==> src/rtl/shift_seq_pkg.sv <==
// Shared encodings for the shift sequencer: FSM states, shifter modes and directions.
package shift_seq_pkg;

    localparam logic [1:0] ST_IDLE = 2'd0;
    localparam logic [1:0] ST_LOAD = 2'd1;
    localparam logic [1:0] ST_RUN  = 2'd2;
    localparam logic [1:0] ST_DONE = 2'd3;

    localparam logic [1:0] MODE_LOGIC = 2'b00;
    localparam logic [1:0] MODE_ROT   = 2'b01;
    localparam logic [1:0] MODE_ARITH = 2'b10;
    localparam logic [1:0] MODE_RSVD  = 2'b11;

    localparam logic DIR_LEFT  = 1'b0;
    localparam logic DIR_RIGHT = 1'b1;

    // The reserved encoding is never passed to the shifter; it degrades to a logical shift.
    function automatic logic [1:0] map_mode(input logic [1:0] mode);
        return (mode == MODE_RSVD) ? MODE_LOGIC : mode;
    endfunction

endpackage

==> src/rtl/shift_sequencer_step_tick_gen.sv <==
// Step-pacing prescaler: counts 0..DIV_MAX while enabled and raises a registered
// one-cycle tick for the cycle in which the count sits at DIV_MAX.
module step_tick_gen #(
    parameter int          DIV_W   = 24,
    parameter int unsigned DIV_MAX = 3
) (
    input  logic clk,
    input  logic rst,
    input  logic clr,
    input  logic en,
    output logic tick
);

    logic [DIV_W-1:0] cnt;
    logic [DIV_W-1:0] cnt_nxt;

    always_comb begin
        cnt_nxt = (cnt == DIV_W'(DIV_MAX)) ? '0 : cnt + DIV_W'(1);
    end

    // NOTE: sequential state uses non-blocking assignments so every register samples pre-edge values.
    always_ff @(posedge clk) begin
        if (rst || clr) begin
            cnt  <= '0;
            tick <= 1'b0;
        end else if (en) begin
            cnt  <= cnt_nxt;
            tick <= (cnt_nxt == DIV_W'(DIV_MAX));
        end else begin
            tick <= 1'b0;
        end
    end

endmodule

==> src/rtl/shift_sequencer.sv <==
// Command sequencer for the 8-bit shifter: load, paced shift strobes, result capture.
// Optional SHIFT_SEQ_PAUSE_EN adds a pause input that freezes stepping while in RUN.
module shift_sequencer
    import shift_seq_pkg::*;
#(
    parameter int          BIT_WIDTH = 8,
    parameter int          STEP_W    = 4,
    parameter int          DIV_W     = 24,
    parameter int unsigned DIV_MAX   = 3
) (
    input  logic                 clk,
    input  logic                 rst,
    input  logic                 start,
    input  logic [BIT_WIDTH-1:0] cmd_data,
    input  logic                 cmd_dir,
    input  logic [1:0]           cmd_mode,
    input  logic [STEP_W-1:0]    cmd_steps,
    input  logic [BIT_WIDTH-1:0] q_in,
`ifdef SHIFT_SEQ_PAUSE_EN
    input  logic                 pause,
`endif
    output logic                 sh_load,
    output logic [BIT_WIDTH-1:0] sh_data,
    output logic                 sh_en,
    output logic                 sh_dir,
    output logic [1:0]           sh_mode,
    output logic                 busy,
    output logic                 done,
    output logic [BIT_WIDTH-1:0] result
);

    logic [1:0]        state;
    logic [STEP_W-1:0] remaining;
    logic              tick;
    logic              tick_en;

`ifdef SHIFT_SEQ_PAUSE_EN
    assign tick_en = (state == ST_RUN) && !pause;
`else
    assign tick_en = (state == ST_RUN);
`endif

    // The prescaler is held clear outside RUN, so its tick can only appear during RUN.
    step_tick_gen #(
        .DIV_W   (DIV_W),
        .DIV_MAX (DIV_MAX)
    ) u_tick (
        .clk  (clk),
        .rst  (rst),
        .clr  (state != ST_RUN),
        .en   (tick_en),
        .tick (tick)
    );

    assign sh_en = tick;

    always_ff @(posedge clk) begin
        if (rst) begin
            state     <= ST_IDLE;
            remaining <= '0;
            sh_load   <= 1'b0;
            sh_data   <= '0;
            sh_dir    <= 1'b0;
            sh_mode   <= MODE_LOGIC;
            busy      <= 1'b0;
            done      <= 1'b0;
            result    <= '0;
        end else begin
            sh_load <= 1'b0;
            done    <= 1'b0;
            case (state)
                ST_IDLE: begin
                    if (start) begin
                        state     <= ST_LOAD;
                        remaining <= cmd_steps;
                        sh_load   <= 1'b1;
                        sh_data   <= cmd_data;
                        sh_dir    <= cmd_dir;
                        sh_mode   <= map_mode(cmd_mode);
                        busy      <= 1'b1;
                    end
                end
                ST_LOAD: begin
                    state <= (remaining == '0) ? ST_DONE : ST_RUN;
                end
                ST_RUN: begin
                    // The shifter consumes sh_en on this same edge, so the last step moves straight to DONE.
                    if (tick) begin
                        remaining <= remaining - STEP_W'(1);
                        if (remaining == STEP_W'(1)) begin
                            state <= ST_DONE;
                        end
                    end
                end
                ST_DONE: begin
                    done   <= 1'b1;
                    result <= q_in;
                    busy   <= 1'b0;
                    state  <= ST_IDLE;
                end
                default: begin
                    state <= ST_IDLE;
                end
            endcase
        end
    end

endmodule
==> config.mk <==
export PLATFORM = asap7
export DESIGN_NAME = shift_sequencer
export DESIGN_NICKNAME = d
export VERILOG_FILES = /design/src/rtl/shift_seq_pkg.sv /design/src/rtl/shift_sequencer_step_tick_gen.sv /design/src/rtl/shift_sequencer.sv
export SDC_FILE = /design/constraint.sdc
export NUM_CORES = 1
export LEC_CHECK = 0
export BUFFER_PORTS_ARGS = -buffer_cell BUFx2_ASAP7_75t_R
export CELL_PAD_IN_SITES_DETAIL_PLACEMENT = 1
export CELL_PAD_IN_SITES_GLOBAL_PLACEMENT = 1
export CORE_AREA = 1 1 11.4 9
export CORNER = WC
export CTS_BUF_LIST = BUFx4_ASAP7_75t_R BUFx8_ASAP7_75t_R
export CTS_CLUSTER_SIZE = 14
export DETAILED_ROUTE_END_ITERATION = 7
export DIE_AREA = 0 0 12.4 10
export PLACE_DENSITY_LB_ADDON = 0.1
export SYNTH_ARGS = -nofsm -noshare
export SYNTH_HDL_FRONTEND = slang
export SYNTH_SLANG_ARGS = --single-unit
==> constraint.sdc <==
# times in ps, capacitances in fF
create_clock -name clk -period 610 [get_ports clk]
set_clock_uncertainty 5 [all_clocks]
set_input_delay 30.5 -clock clk [delete_from_list [all_inputs] [get_ports clk]]
set_output_delay 30.5 -clock clk [all_outputs]
set_load 2 [all_outputs]
# Word-level counts from Yosys, hierarchy flattened

Cells that the tools add are included.
Widths: inputs -> output; s select.

Logic and storage cells: 51
Flip-flop bits (word level): 53
Output and inout bits: 23
Input port bits: 26

$add $sub $neg: 2
Bitwise operators: 2
Reduce and logical (&&, ||, !) cells: 11
Eq/ne operators: 11
Multiplexer cells: 14

Operator list:

| kind                  | number |
|---|---|
| $eq 24x2->1 const B   | 2 |
| $add 24x1->24 const B | 1 |
| $mux 24               | 1 |
| $mux 2                | 4 |
| $mux 4                | 2 |
| $pmux 2 s4            | 1 |
| $pmux 4 s2            | 1 |
| $eq 2x2->1 const B    | 3 |
| $reduce_and 3->1      | 2 |
| $eq 4x1->1 const B    | 1 |
| $logic_not 4->1       | 1 |
| $mux 1                | 4 |
| $ne 2x1->1 const B    | 2 |
| $ne 2x2->1 const B    | 2 |
| $reduce_and 2->1      | 2 |
| $reduce_bool 2->1     | 2 |
| $reduce_or 2->1       | 2 |
| $sub 4x1->4 const B   | 1 |
| $eq 2x1->1 const B    | 1 |
| $logic_not 2->1       | 1 |
| $not 1->1             | 2 |
| $pmux 1 s2            | 1 |
| $logic_or 1x1->1      | 1 |

# Longest topological paths before layout

Gate-level depths: netlist (run 1).

Depth after elaboration: 4
Mapped depth: 7
Depth with buffers taken out: 6

# Hierarchy

From an unflattened synthesis (run 1), not the netlist that was laid out.

Cells, all modules: 326
Area total of the unflattened synthesis: 41.349 µm²

By module, submodules not included:

| module          | cells an instance | instances | seq. area each (µm²) | area each (µm²) |
|---|---|---|---|---|
| step_tick_gen   | 179               | 1         | 7.290                | 22.424 |
| shift_sequencer | 147               | 1         | 8.165                | 18.925 |

# Worst setup path before layout (run 1)

Ideal clock, no wire load.

Kind: reg-to-reg
Start: reg u_tick.cnt[0]
End: reg u_tick.tick
Setup time: 29.9 ps
Setup slack: 76.3 ps
Data required time: 575.1 ps
Arrival time: 498.8 ps
Period minus slack after synthesis: 533.7 ps
Stages on the path, launching flop included: 8
Path buffers: 1
Path through: DFFHQNx1 OR5x1 BUFx6f OR4x1 XNOR2x2 AND4x1 AND5x1 AND5x2

Longest elaborated chain between the ends: 3
Elaborated cells on any way between the ends: 4
Those cells by class: 1 x add/sub; 2 x eq/ne; 1 x mux

RTL lines:

| item                                                | line                                | RTL |
|---|---|---|
| from (decl)                                         | shift_sequencer_step_tick_gen.sv:14 | `logic [DIV_W-1:0] cnt;` |
| from (signal assigned)                              | shift_sequencer_step_tick_gen.sv:27 | `cnt <= cnt_nxt;` |
| $add 24x1->24 / $eq 24x2->1 (equally long branches) | shift_sequencer_step_tick_gen.sv:18 | `cnt_nxt = (cnt == DIV_W'(DIV_MAX)) ? '0 : cnt + DIV_W'(1);` |
| $mux 24 *                                           | shift_sequencer_step_tick_gen.sv:18 |  |
| $eq 24x2->1 *                                       | shift_sequencer_step_tick_gen.sv:28 | `tick <= (cnt_nxt == DIV_W'(DIV_MAX));` |
| to (signal assigned)                                | shift_sequencer_step_tick_gen.sv:28 |  |
| to (decl)                                           | shift_sequencer_step_tick_gen.sv:11 | `output logic tick` |

Every way passes the cells marked *; elsewhere a longest branch is shown, timed or not.
A chain may end at the register's enable or synchronous reset.

# Final worst setup path (run 1)

Start: reg u_tick.cnt[3]
End: reg u_tick.tick

Same word-level chain as after synthesis.

==> results.cfg, run 1 <==
[outcome]
outcome = complete, no violations

[floorplan]
die_area_um2 = 124.0
rows = 29
start_util_pct = 44.31
ioPinCount = 49
die_h_um = 10
die_w_um = 12.40
coreArea_um2 = 81.18

[timing]
fin_setup_tns_ps = 0
hold_viol_final = 0
hold_slack_ps = 13.90
setup-violations-final = 0
maxSlewHeadroom_pct = 49.57
max_freq_mhz = 1853
finalCritPeriodShare_pct = 88.48
drv_slew = 0
max_slew.worst_pin.slew_ps = 161.4
min_period_ps = 539.7
rsz0062_at_grt = no

[clock_tree]
post_cts_resized = 0
cts_num_sinks = 53
path_clk_slew_ps = 42
postCtsHoldBufs = 21
cts_setup_buffers = 0
cts-root-buf = BUFx4
cts_buffers = 5
cts_max_level = 2
ctsLongestPathBuffers = 2
clock_latency_ps = 84
cts_tree = done

[synth]
yosysSeqAreaShare_pct = 42.97
ys_types = 28
avgSynthCellArea_um2 = 0.1313
synth_largest_area_cell = DFFHQNx1
synthCells = 274
synth_ff_type = DFFHQNx1
ys_ff_latch = 53
synth_warnings = 1
synth_top_cells_by_area = DFFHQNx1, INVx1, AND3x1, OR2x2, BUFx2
postSynth.asyncResetShare_pct = 0
synth_most_common_cell = DFFHQNx1
synthTopCellsByCount = DFFHQNx1, INVx1, BUFx2
syn-cell-area_um2 = 35.97
synth_top_area_share_pct = 42.97
syn_nets = 300

[place]
gp_congestion = 0.5700
port_buffers = 48
dp_hpwl_um = 513.8

[power]
total_leakage_power_uw = 0.5347
power_density_nw_per_um2 = 4082
peakVddDrop_mv = 1.332
finalPower_uw = 173.2

[global_route]
grt_pass1_vias = 2483
grt_max_degree = 19
track_usage_pct = 7.267
grt_overflow = 0
grt_pass1_wl_um = 1161

[worst_setup_path]
endpoint_kind = flip-flop
crit_path_start_kind = flip-flop
timing.rr.start = u_tick.cnt[3]
worstPathCellList = OR5x1 -> OR3x1 -> OR4x1 -> XNOR2x2 -> AND5x1 -> AND5x2
path_class = flip-flop to flip-flop
crit_fanout = 5
r2r_end = u_tick.tick
critPathSlowestCell = DFFHQNx1
cp.arrival_ps = 599
ff2ff_path_depth = 6
rrSetupSlack_ps = 70
max_stage_delay_ps = 107
worstPathRequired_ps = 669

[drt]
drt-total-wl_um = 697
dr.pass1.iters = 3
post_drt_via_cell_ratio = 6.314
drc = 0
via_count = 2494
ant_nets = 0
avgRoutedWirePerCell_um = 1.765
drtIter0Drc = 22

[min_path]
min-delay-start = cmd_mode[0]
hold_end = sh_mode[0]
min_path_type = input pin to flip-flop
min_path_cells = 4

[cells_and_area]
num_antenna_cells = 0
nets = 362
utilization_pct = 52.28
drive_above_1_share_pct = 43.32
area_delta_synth_final_pct = 18.00

[flow_run]
cap_viol_max_count = 0
==> cell usage in the layout (no fill, tap or decap) <==
cell type and count:
AOI21x1 3, AND5x1 6, NOR3x1 1, NAND2x1 9
OR3x1 11, AND2x2 12, OR5x1 1, BUFx2 75
INVx3 1, AO32x1 1, OA21x2 8, BUFx4 6
NOR2x1 14, OA211x2 11, AND3x1 17, AO21x1 9
AND4x1 8, OR2x2 16, AO22x1 8, INVx1 35
AND2x4 1, DFFHQNx1 53, XNOR2x2 8, XOR2x2 6
AO221x1 1, AND5x2 1, OR4x1 9, BUFx8 1
OAI21x1 5
==> area by class of cell <==
class | instances | area (um2)
fillers | 579 | 38.74
multi-input cells | 166 | 17.44
flip-flops and latches | 53 | 15.45
repair buffers | 75 | 5.468
well taps | 58 | 1.691
inverters | 35 | 1.531
clock buffers | 7 | 0.7873
clock inverters | 1 | 0.07290
==> sequential cells by signal, indices dropped and copies added, names as in the netlist <==
register / count
u_tick.cnt: 24
result: 8
sh_data: 8
remaining: 4
sh_mode: 2
state: 2
busy: 1
done: 1
sh_dir: 1
sh_load: 1
u_tick.tick: 1
==> cells by family (layout without fill, tap and decap cells) <==
group           count (synthesis)  after routing  share of synthesized area, %
simple gates                  106            106                         27.97
compound gates                 46             46                         14.27
buf+inv                        55            118                         8.553
flops                          53             53                         42.97
xor+xnor                       14             14                         6.242
==> worst max-delay path by stage <==
stage | start | end | slack [ps] | cells past startpoint
floorplan | u_tick.cnt[0] | u_tick.tick | 76 | 7
CTS | u_tick.cnt[3] | u_tick.tick | 73 | 6
finish | u_tick.cnt[3] | u_tick.tick | 70 | 6
global placement | u_tick.cnt[2] | u_tick.tick | 82 | 6
global route | u_tick.cnt[3] | u_tick.tick | 60 | 6
detailed placement | u_tick.cnt[2] | u_tick.tick | 77 | 6
==> power breakdown <==
part | leakage, uW | internal, uW | total (uW) | switching (uW)
registers | 0.138 | 89.5 | 93.5 | 3.80
clock network | 0.0143 | 18.8 | 42.9 | 24.1
logic | 0.383 | 19.2 | 36.9 | 17.3
total | 0.535 | 128 | 173 | 45.2
==> critical path: cells and delay by family, from the launching register on <==
kind	cells	cell delay, ps
XOR/XNOR	1	51
flip-flops	1	107
AND/OR/NAND/NOR	5	356
==> through the flow <==
step	worst slack, ps	cell area, um2	instances
global route	60.43	42.44	395
CTS	72.98	42.44	395
floorplan	76.29	35.97	274
detailed placement	76.81	40.05	366
global placement	82.13	40.05	366
finish	70.28	42.44	395
==> per-layer routing <==
| metal | vias to the layer above | routed length [um] | share of wire (%) | global-route usage, % |
|---|---|---|---|---|
| M1 | 1046 | - | - | - |
| M2 | 1323 | 344 | 49 | 18.50 |
| M3 | 103 | 270 | 39 | 11.85 |
| M4 | 22 | 59 | 8.5 | 2.914 |
| M5 | 0 | 23 | 3.3 | 2.617 |
| M6 | 0 | 0 | 0 | 0 |
| M7 | - | 0 | 0 | 0 |
Note: power is estimated with default switching activity, not from simulation.
==> run 2, diff against run 1 <==
--- a/config.mk
+++ b/config.mk
@@ -6,15 +6,14 @@
 export NUM_CORES = 1
 export LEC_CHECK = 0
 export BUFFER_PORTS_ARGS = -buffer_cell BUFx2_ASAP7_75t_R
-export CELL_PAD_IN_SITES_DETAIL_PLACEMENT = 1
-export CELL_PAD_IN_SITES_GLOBAL_PLACEMENT = 1
-export CORE_AREA = 1 1 11.4 9
+export CORE_AREA = 1 1 10 8.4
 export CORNER = WC
 export CTS_BUF_LIST = BUFx4_ASAP7_75t_R BUFx8_ASAP7_75t_R
 export CTS_CLUSTER_SIZE = 14
 export DETAILED_ROUTE_END_ITERATION = 7
-export DIE_AREA = 0 0 12.4 10
-export PLACE_DENSITY_LB_ADDON = 0.1
+export DIE_AREA = 0 0 11 9.4
+export GPL_ROUTABILITY_DRIVEN = 1
+export PLACE_DENSITY = 0.81
 export SYNTH_ARGS = -nofsm -noshare
 export SYNTH_HDL_FRONTEND = slang
 export SYNTH_SLANG_ARGS = --single-unit
==> run 2 against run 1 <==
- register-to-register slack got worse by 19 ps
- final area decreased by 0.27%
- first-iteration DRC count increased to 4.3 times the previous value
- largest cell class unchanged
==> results.cfg, run 2 (synthesis results as in run 1) <==
[cells_and_area]
num_antenna_cells = 0
drive_above_1_share_pct = 43.49
nets = 363
num-fill-cells = 328
mostFrequentLayoutCells = BUFx2, DFFHQNx1, INVx1
layout_commonest_cell = BUFx2
largest_registers = u_tick.cnt (24), result (8), sh_data (8)
max_flop_register = u_tick.cnt
area_delta_synth_final_pct = 17.67
largest_reg_flops = 24
utilization_pct = 64.77
fin_area_um2 = 42.33

[timing]
rsz0062_at_grt = no
fin_setup_tns_ps = 0
min_period_ps = 558.3
hold_viol_final = 0
max_freq_mhz = 1791
max_slew.worst_pin.slew_ps = 146.3
setup-violations-final = 0
finalCritPeriodShare_pct = 91.52
maxSlewHeadroom_pct = 54.28
drv_slew = 0
worst_slack_ps = 51.71

[clock_tree]
cts_tree = done
path_clk_slew_ps = 42
clock_latency_ps = 85
ctsLongestPathBuffers = 2
cts-root-buf = BUFx4
cts_max_level = 2
cts_num_sinks = 53
cts_buffers = 5
cts_setup_buffers = 0

[min_path]
min-delay-start = rst
min_path_type = input pin to flip-flop

[floorplan]
die_h_um = 9.400
coreArea_um2 = 65.35
start_util_pct = 55.04
die_w_um = 11
die_area_um2 = 103.4
ioPinCount = 49
rows = 27

[place]
gp_congestion = 0.5151
place_ws_ps = 58.59
placed_cell_area_um2 = 40.08
dp_hpwl_um = 453.3
port_buffers = 48

[drt]
drt-total-wl_um = 604
avgRoutedWirePerCell_um = 1.541
via_count = 2526
dr.pass1.iters = 3
drtIter0Drc = 94
ant_nets = 0
post_drt_via_cell_ratio = 6.444
drc = 0

[global_route]
grt_pass1_vias = 2445
grt_max_degree = 19
grt_overflow = 0
grt_pass1_wl_um = 1042
track_usage_pct = 7.519

[worst_setup_path]
crit_fanout = 8
cp-startpoint = u_tick.cnt[3]
timing.rr.start = u_tick.cnt[3]
cp.arrival_ps = 619
path_class = flip-flop to flip-flop
endpoint_kind = flip-flop
crit_path_start_kind = flip-flop
worstPathRequired_ps = 671

[power]
power_density_nw_per_um2 = 4023
peakVddDrop_mv = 1.314
total_leakage_power_uw = 0.5354

[flow_run]
cap_viol_max_count = 0

[outcome]
outcome = complete, no violations
run 2: area by class of cell:
class                   instances  area [um2]  share of cell area (%)
flip-flops and latches         53       15.45                   36.51
well taps                      54       1.575                   3.720
repair buffers                 76       5.540                   13.09
inverters                      35       1.531                   3.617
clock buffers                   6      0.6124                   1.447
multi-input cells             166       17.44                   41.20
clock inverters                 2      0.1750                  0.4134
run 2: critical path, stage by stage, from the launching register on:
cell,delay (ps)
DFFHQNx1,104
OR5x1,96
OR3x1,83
OR4x1,75
XNOR2x2,51
AND5x1,64
AND5x2,60
run 2: worst paths after layout:
check	end	slack [ps]	cells after the start
hold / removal	u_tick.cnt[0]	6	4
hold reg to reg	result[7]	90	2
setup reg to reg	u_tick.tick	52	6
setup / recovery	u_tick.tick	52	6
run 2: per-stage QoR:
step / cells / hold WS [ps] / total power, uW
floorplan: 274 / 20.35 / 126.0
global placement: 364 / 52.49 / 131.0
detailed placement: 364 / 53.75 / 131.6
CTS: 392 / 6.331 / 171.3
global route: 392 / 6.347 / 175.1
finish: 392 / 6.034 / 170.3
run 2: repair_timing:
action | 4_1_cts | 5_1_grt
endpoints found under the hold margin | 11 | 0
hold buffers | 20 | 0
gates resized for setup | 0 | 0
run 2: where the power goes:
| group | switching [uW] | internal (uW) |
|---|---|---|
| clock network | 25.3 | 15.4 |
| registers | 3.75 | 89.5 |
| logic | 17.0 | 18.9 |
run 2: metal layers:
metal,GRT usage (%),routed length [um]
M7,0,0
M6,0,0
M5,2.923,31
M4,2.050,45
M3,13.98,262
M2,17.82,264
==> run 3, diff against run 2 <==
--- a/config.mk
+++ b/config.mk
@@ -6,14 +6,14 @@
 export NUM_CORES = 1
 export LEC_CHECK = 0
 export BUFFER_PORTS_ARGS = -buffer_cell BUFx2_ASAP7_75t_R
-export CORE_AREA = 1 1 10 8.4
+export CORE_AREA = 1 1 9 9.2
 export CORNER = WC
 export CTS_BUF_LIST = BUFx4_ASAP7_75t_R BUFx8_ASAP7_75t_R
 export CTS_CLUSTER_SIZE = 14
 export DETAILED_ROUTE_END_ITERATION = 7
-export DIE_AREA = 0 0 11 9.4
+export DIE_AREA = 0 0 10 10.2
 export GPL_ROUTABILITY_DRIVEN = 1
-export PLACE_DENSITY = 0.81
+export PLACE_DENSITY = 0.82
 export SYNTH_ARGS = -nofsm -noshare
 export SYNTH_HDL_FRONTEND = slang
 export SYNTH_SLANG_ARGS = --single-unit
==> run 3 against run 2 <==
- register-to-register slack improved by 18 ps
- critical path depth unchanged
- sequential power about the same
- non-clock buffer count decreased by 3
- combinational power about the same
- critical path type unchanged
==> results.cfg, run 3 (synthesis results as in run 1) <==
[outcome]
outcome = complete, no violations

[cells_and_area]
nets = 360
num-fill-cells = 326
utilization_pct = 65.85
mostFrequentLayoutCells = BUFx2, DFFHQNx1, INVx1
max_flop_register = u_tick.cnt
num_antenna_cells = 0
largest_registers = u_tick.cnt (24), result (8), sh_data (8)
largest_reg_flops = 24
drive_above_1_share_pct = 42.99
layout_commonest_cell = BUFx2
area_delta_synth_final_pct = 17.71

[flow_run]
cap_viol_max_count = 0

[floorplan]
ioPinCount = 49
die_area_um2 = 102.0
coreArea_um2 = 64.30
die_h_um = 10.20
rows = 30
start_util_pct = 55.94
die_w_um = 10

[power]
power_density_nw_per_um2 = 4084
peakVddDrop_mv = 1.348
total_leakage_power_uw = 0.5321

[min_path]
min-delay-start = cmd_steps[0]
min_path_type = input pin to flip-flop
hold_end = remaining[0]
min_path_cells = 4

[drt]
drt-total-wl_um = 607
avgRoutedWirePerCell_um = 1.537
post_drt_via_cell_ratio = 6.354
via_count = 2510
drc = 0
dr.pass1.iters = 4
drtIter0Drc = 19
ant_nets = 0

[timing]
hold_viol_final = 0
setup-violations-final = 0
fin_setup_tns_ps = 0
max_freq_mhz = 1850
maxSlewHeadroom_pct = 54.34
min_period_ps = 540.5
max_slew.worst_pin.slew_ps = 146.1
rsz0062_at_grt = no
finalCritPeriodShare_pct = 88.60
drv_slew = 0

[worst_setup_path]
timing.rr.start = u_tick.cnt[1]
ff2ff_path_depth = 6
crit_fanout = 5
rrSetupSlack_ps = 70
crit_path_start_kind = flip-flop
path_class = flip-flop to flip-flop
r2r_end = u_tick.tick
worstPathRequired_ps = 669
cp.arrival_ps = 599
endpoint_kind = flip-flop

[clock_tree]
postCtsHoldBufs = 20
cts-root-buf = BUFx4
clock_latency_ps = 84
cts_num_sinks = 53
ctsLongestPathBuffers = 2
cts_setup_buffers = 0
cts_max_level = 2
path_clk_slew_ps = 46
cts_buffers = 5
cts_tree = done
post_cts_resized = 0

[global_route]
busiest_layer = M2
grt.m2_usage_pct = 16.06
use_m4_pct = 2.123
grt_pass1_vias = 2422
grt_max_degree = 19
track_usage_pct = 7.412
grtUsagem3_pct = 15.18
grt_overflow = 0
grt_pass1_wl_um = 995

[place]
gp_congestion = 0.5434
port_buffers = 48
dp_hpwl_um = 436.1
[run 3: changes by cell type in the layout (fill, tap and decap cells not counted), sizes merged]
| cell | delta |
|---|---|
| BUF | -3 |
[run 3: how the worst max path moves through the flow]
stage                       start           to  slack, ps  depth (start not counted)
floorplan           u_tick.cnt[0]  u_tick.tick         76                          7
global placement    u_tick.cnt[2]  u_tick.tick         85                          6
detailed placement  u_tick.cnt[1]  u_tick.tick         78                          6
CTS                 u_tick.cnt[1]  u_tick.tick         73                          6
global route        u_tick.cnt[1]  u_tick.tick         62                          6
finish              u_tick.cnt[1]  u_tick.tick         70                          6
[run 3: final cells by class]
class	count	area (um2)	share of cell area [%]
inverter	35	1.531	3.616
multi-input combinational	166	17.44	41.18
tap	60	1.750	4.132
clock inverter	2	0.1604	0.3788
clock buffer	6	0.6853	1.618
timing repair buffer	73	5.322	12.57
sequential	53	15.45	36.50
[run 3: report_power, final]
| group | internal (uW) | switching, uW | leakage [uW] | total, uW |
|---|---|---|---|---|
| logic | 18.8 | 17.1 | 0.380 | 36.3 |
| registers | 89.4 | 3.68 | 0.138 | 93.3 |
| clock network | 17.2 | 26.1 | 0.0140 | 43.4 |
| total | 126 | 46.9 | 0.532 | 173 |
[run 3: worst max-delay path, cell delays in order, from the launching register on]
cell and delay (ps):
DFFHQNx1 110, OR5x1 97, OR3x1 66, OR4x1 68, XNOR2x2 51, AND5x1 63, AND5x2 60
[run 3: layer usage]
metal	vias up	routed length, um
M1	1042	-
M2	1288	235
M3	147	285
M4	33	55
M5	0	31
M6	0	0
M7	-	0
[run 3: metrics by stage]
step	cell area, um2	hold slack, ps	setup slack (ps)	cells	total power, uW
floorplan	35.97	20.35	76.29	274	126.0
finish	42.34	0.1694	69.54	395	172.9
global route	42.34	0.01579	61.53	395	177.2
global placement	40.04	52.89	84.64	367	131.1
CTS	42.34	0.08507	73.09	395	173.1
detailed placement	40.04	54.32	77.67	367	131.4
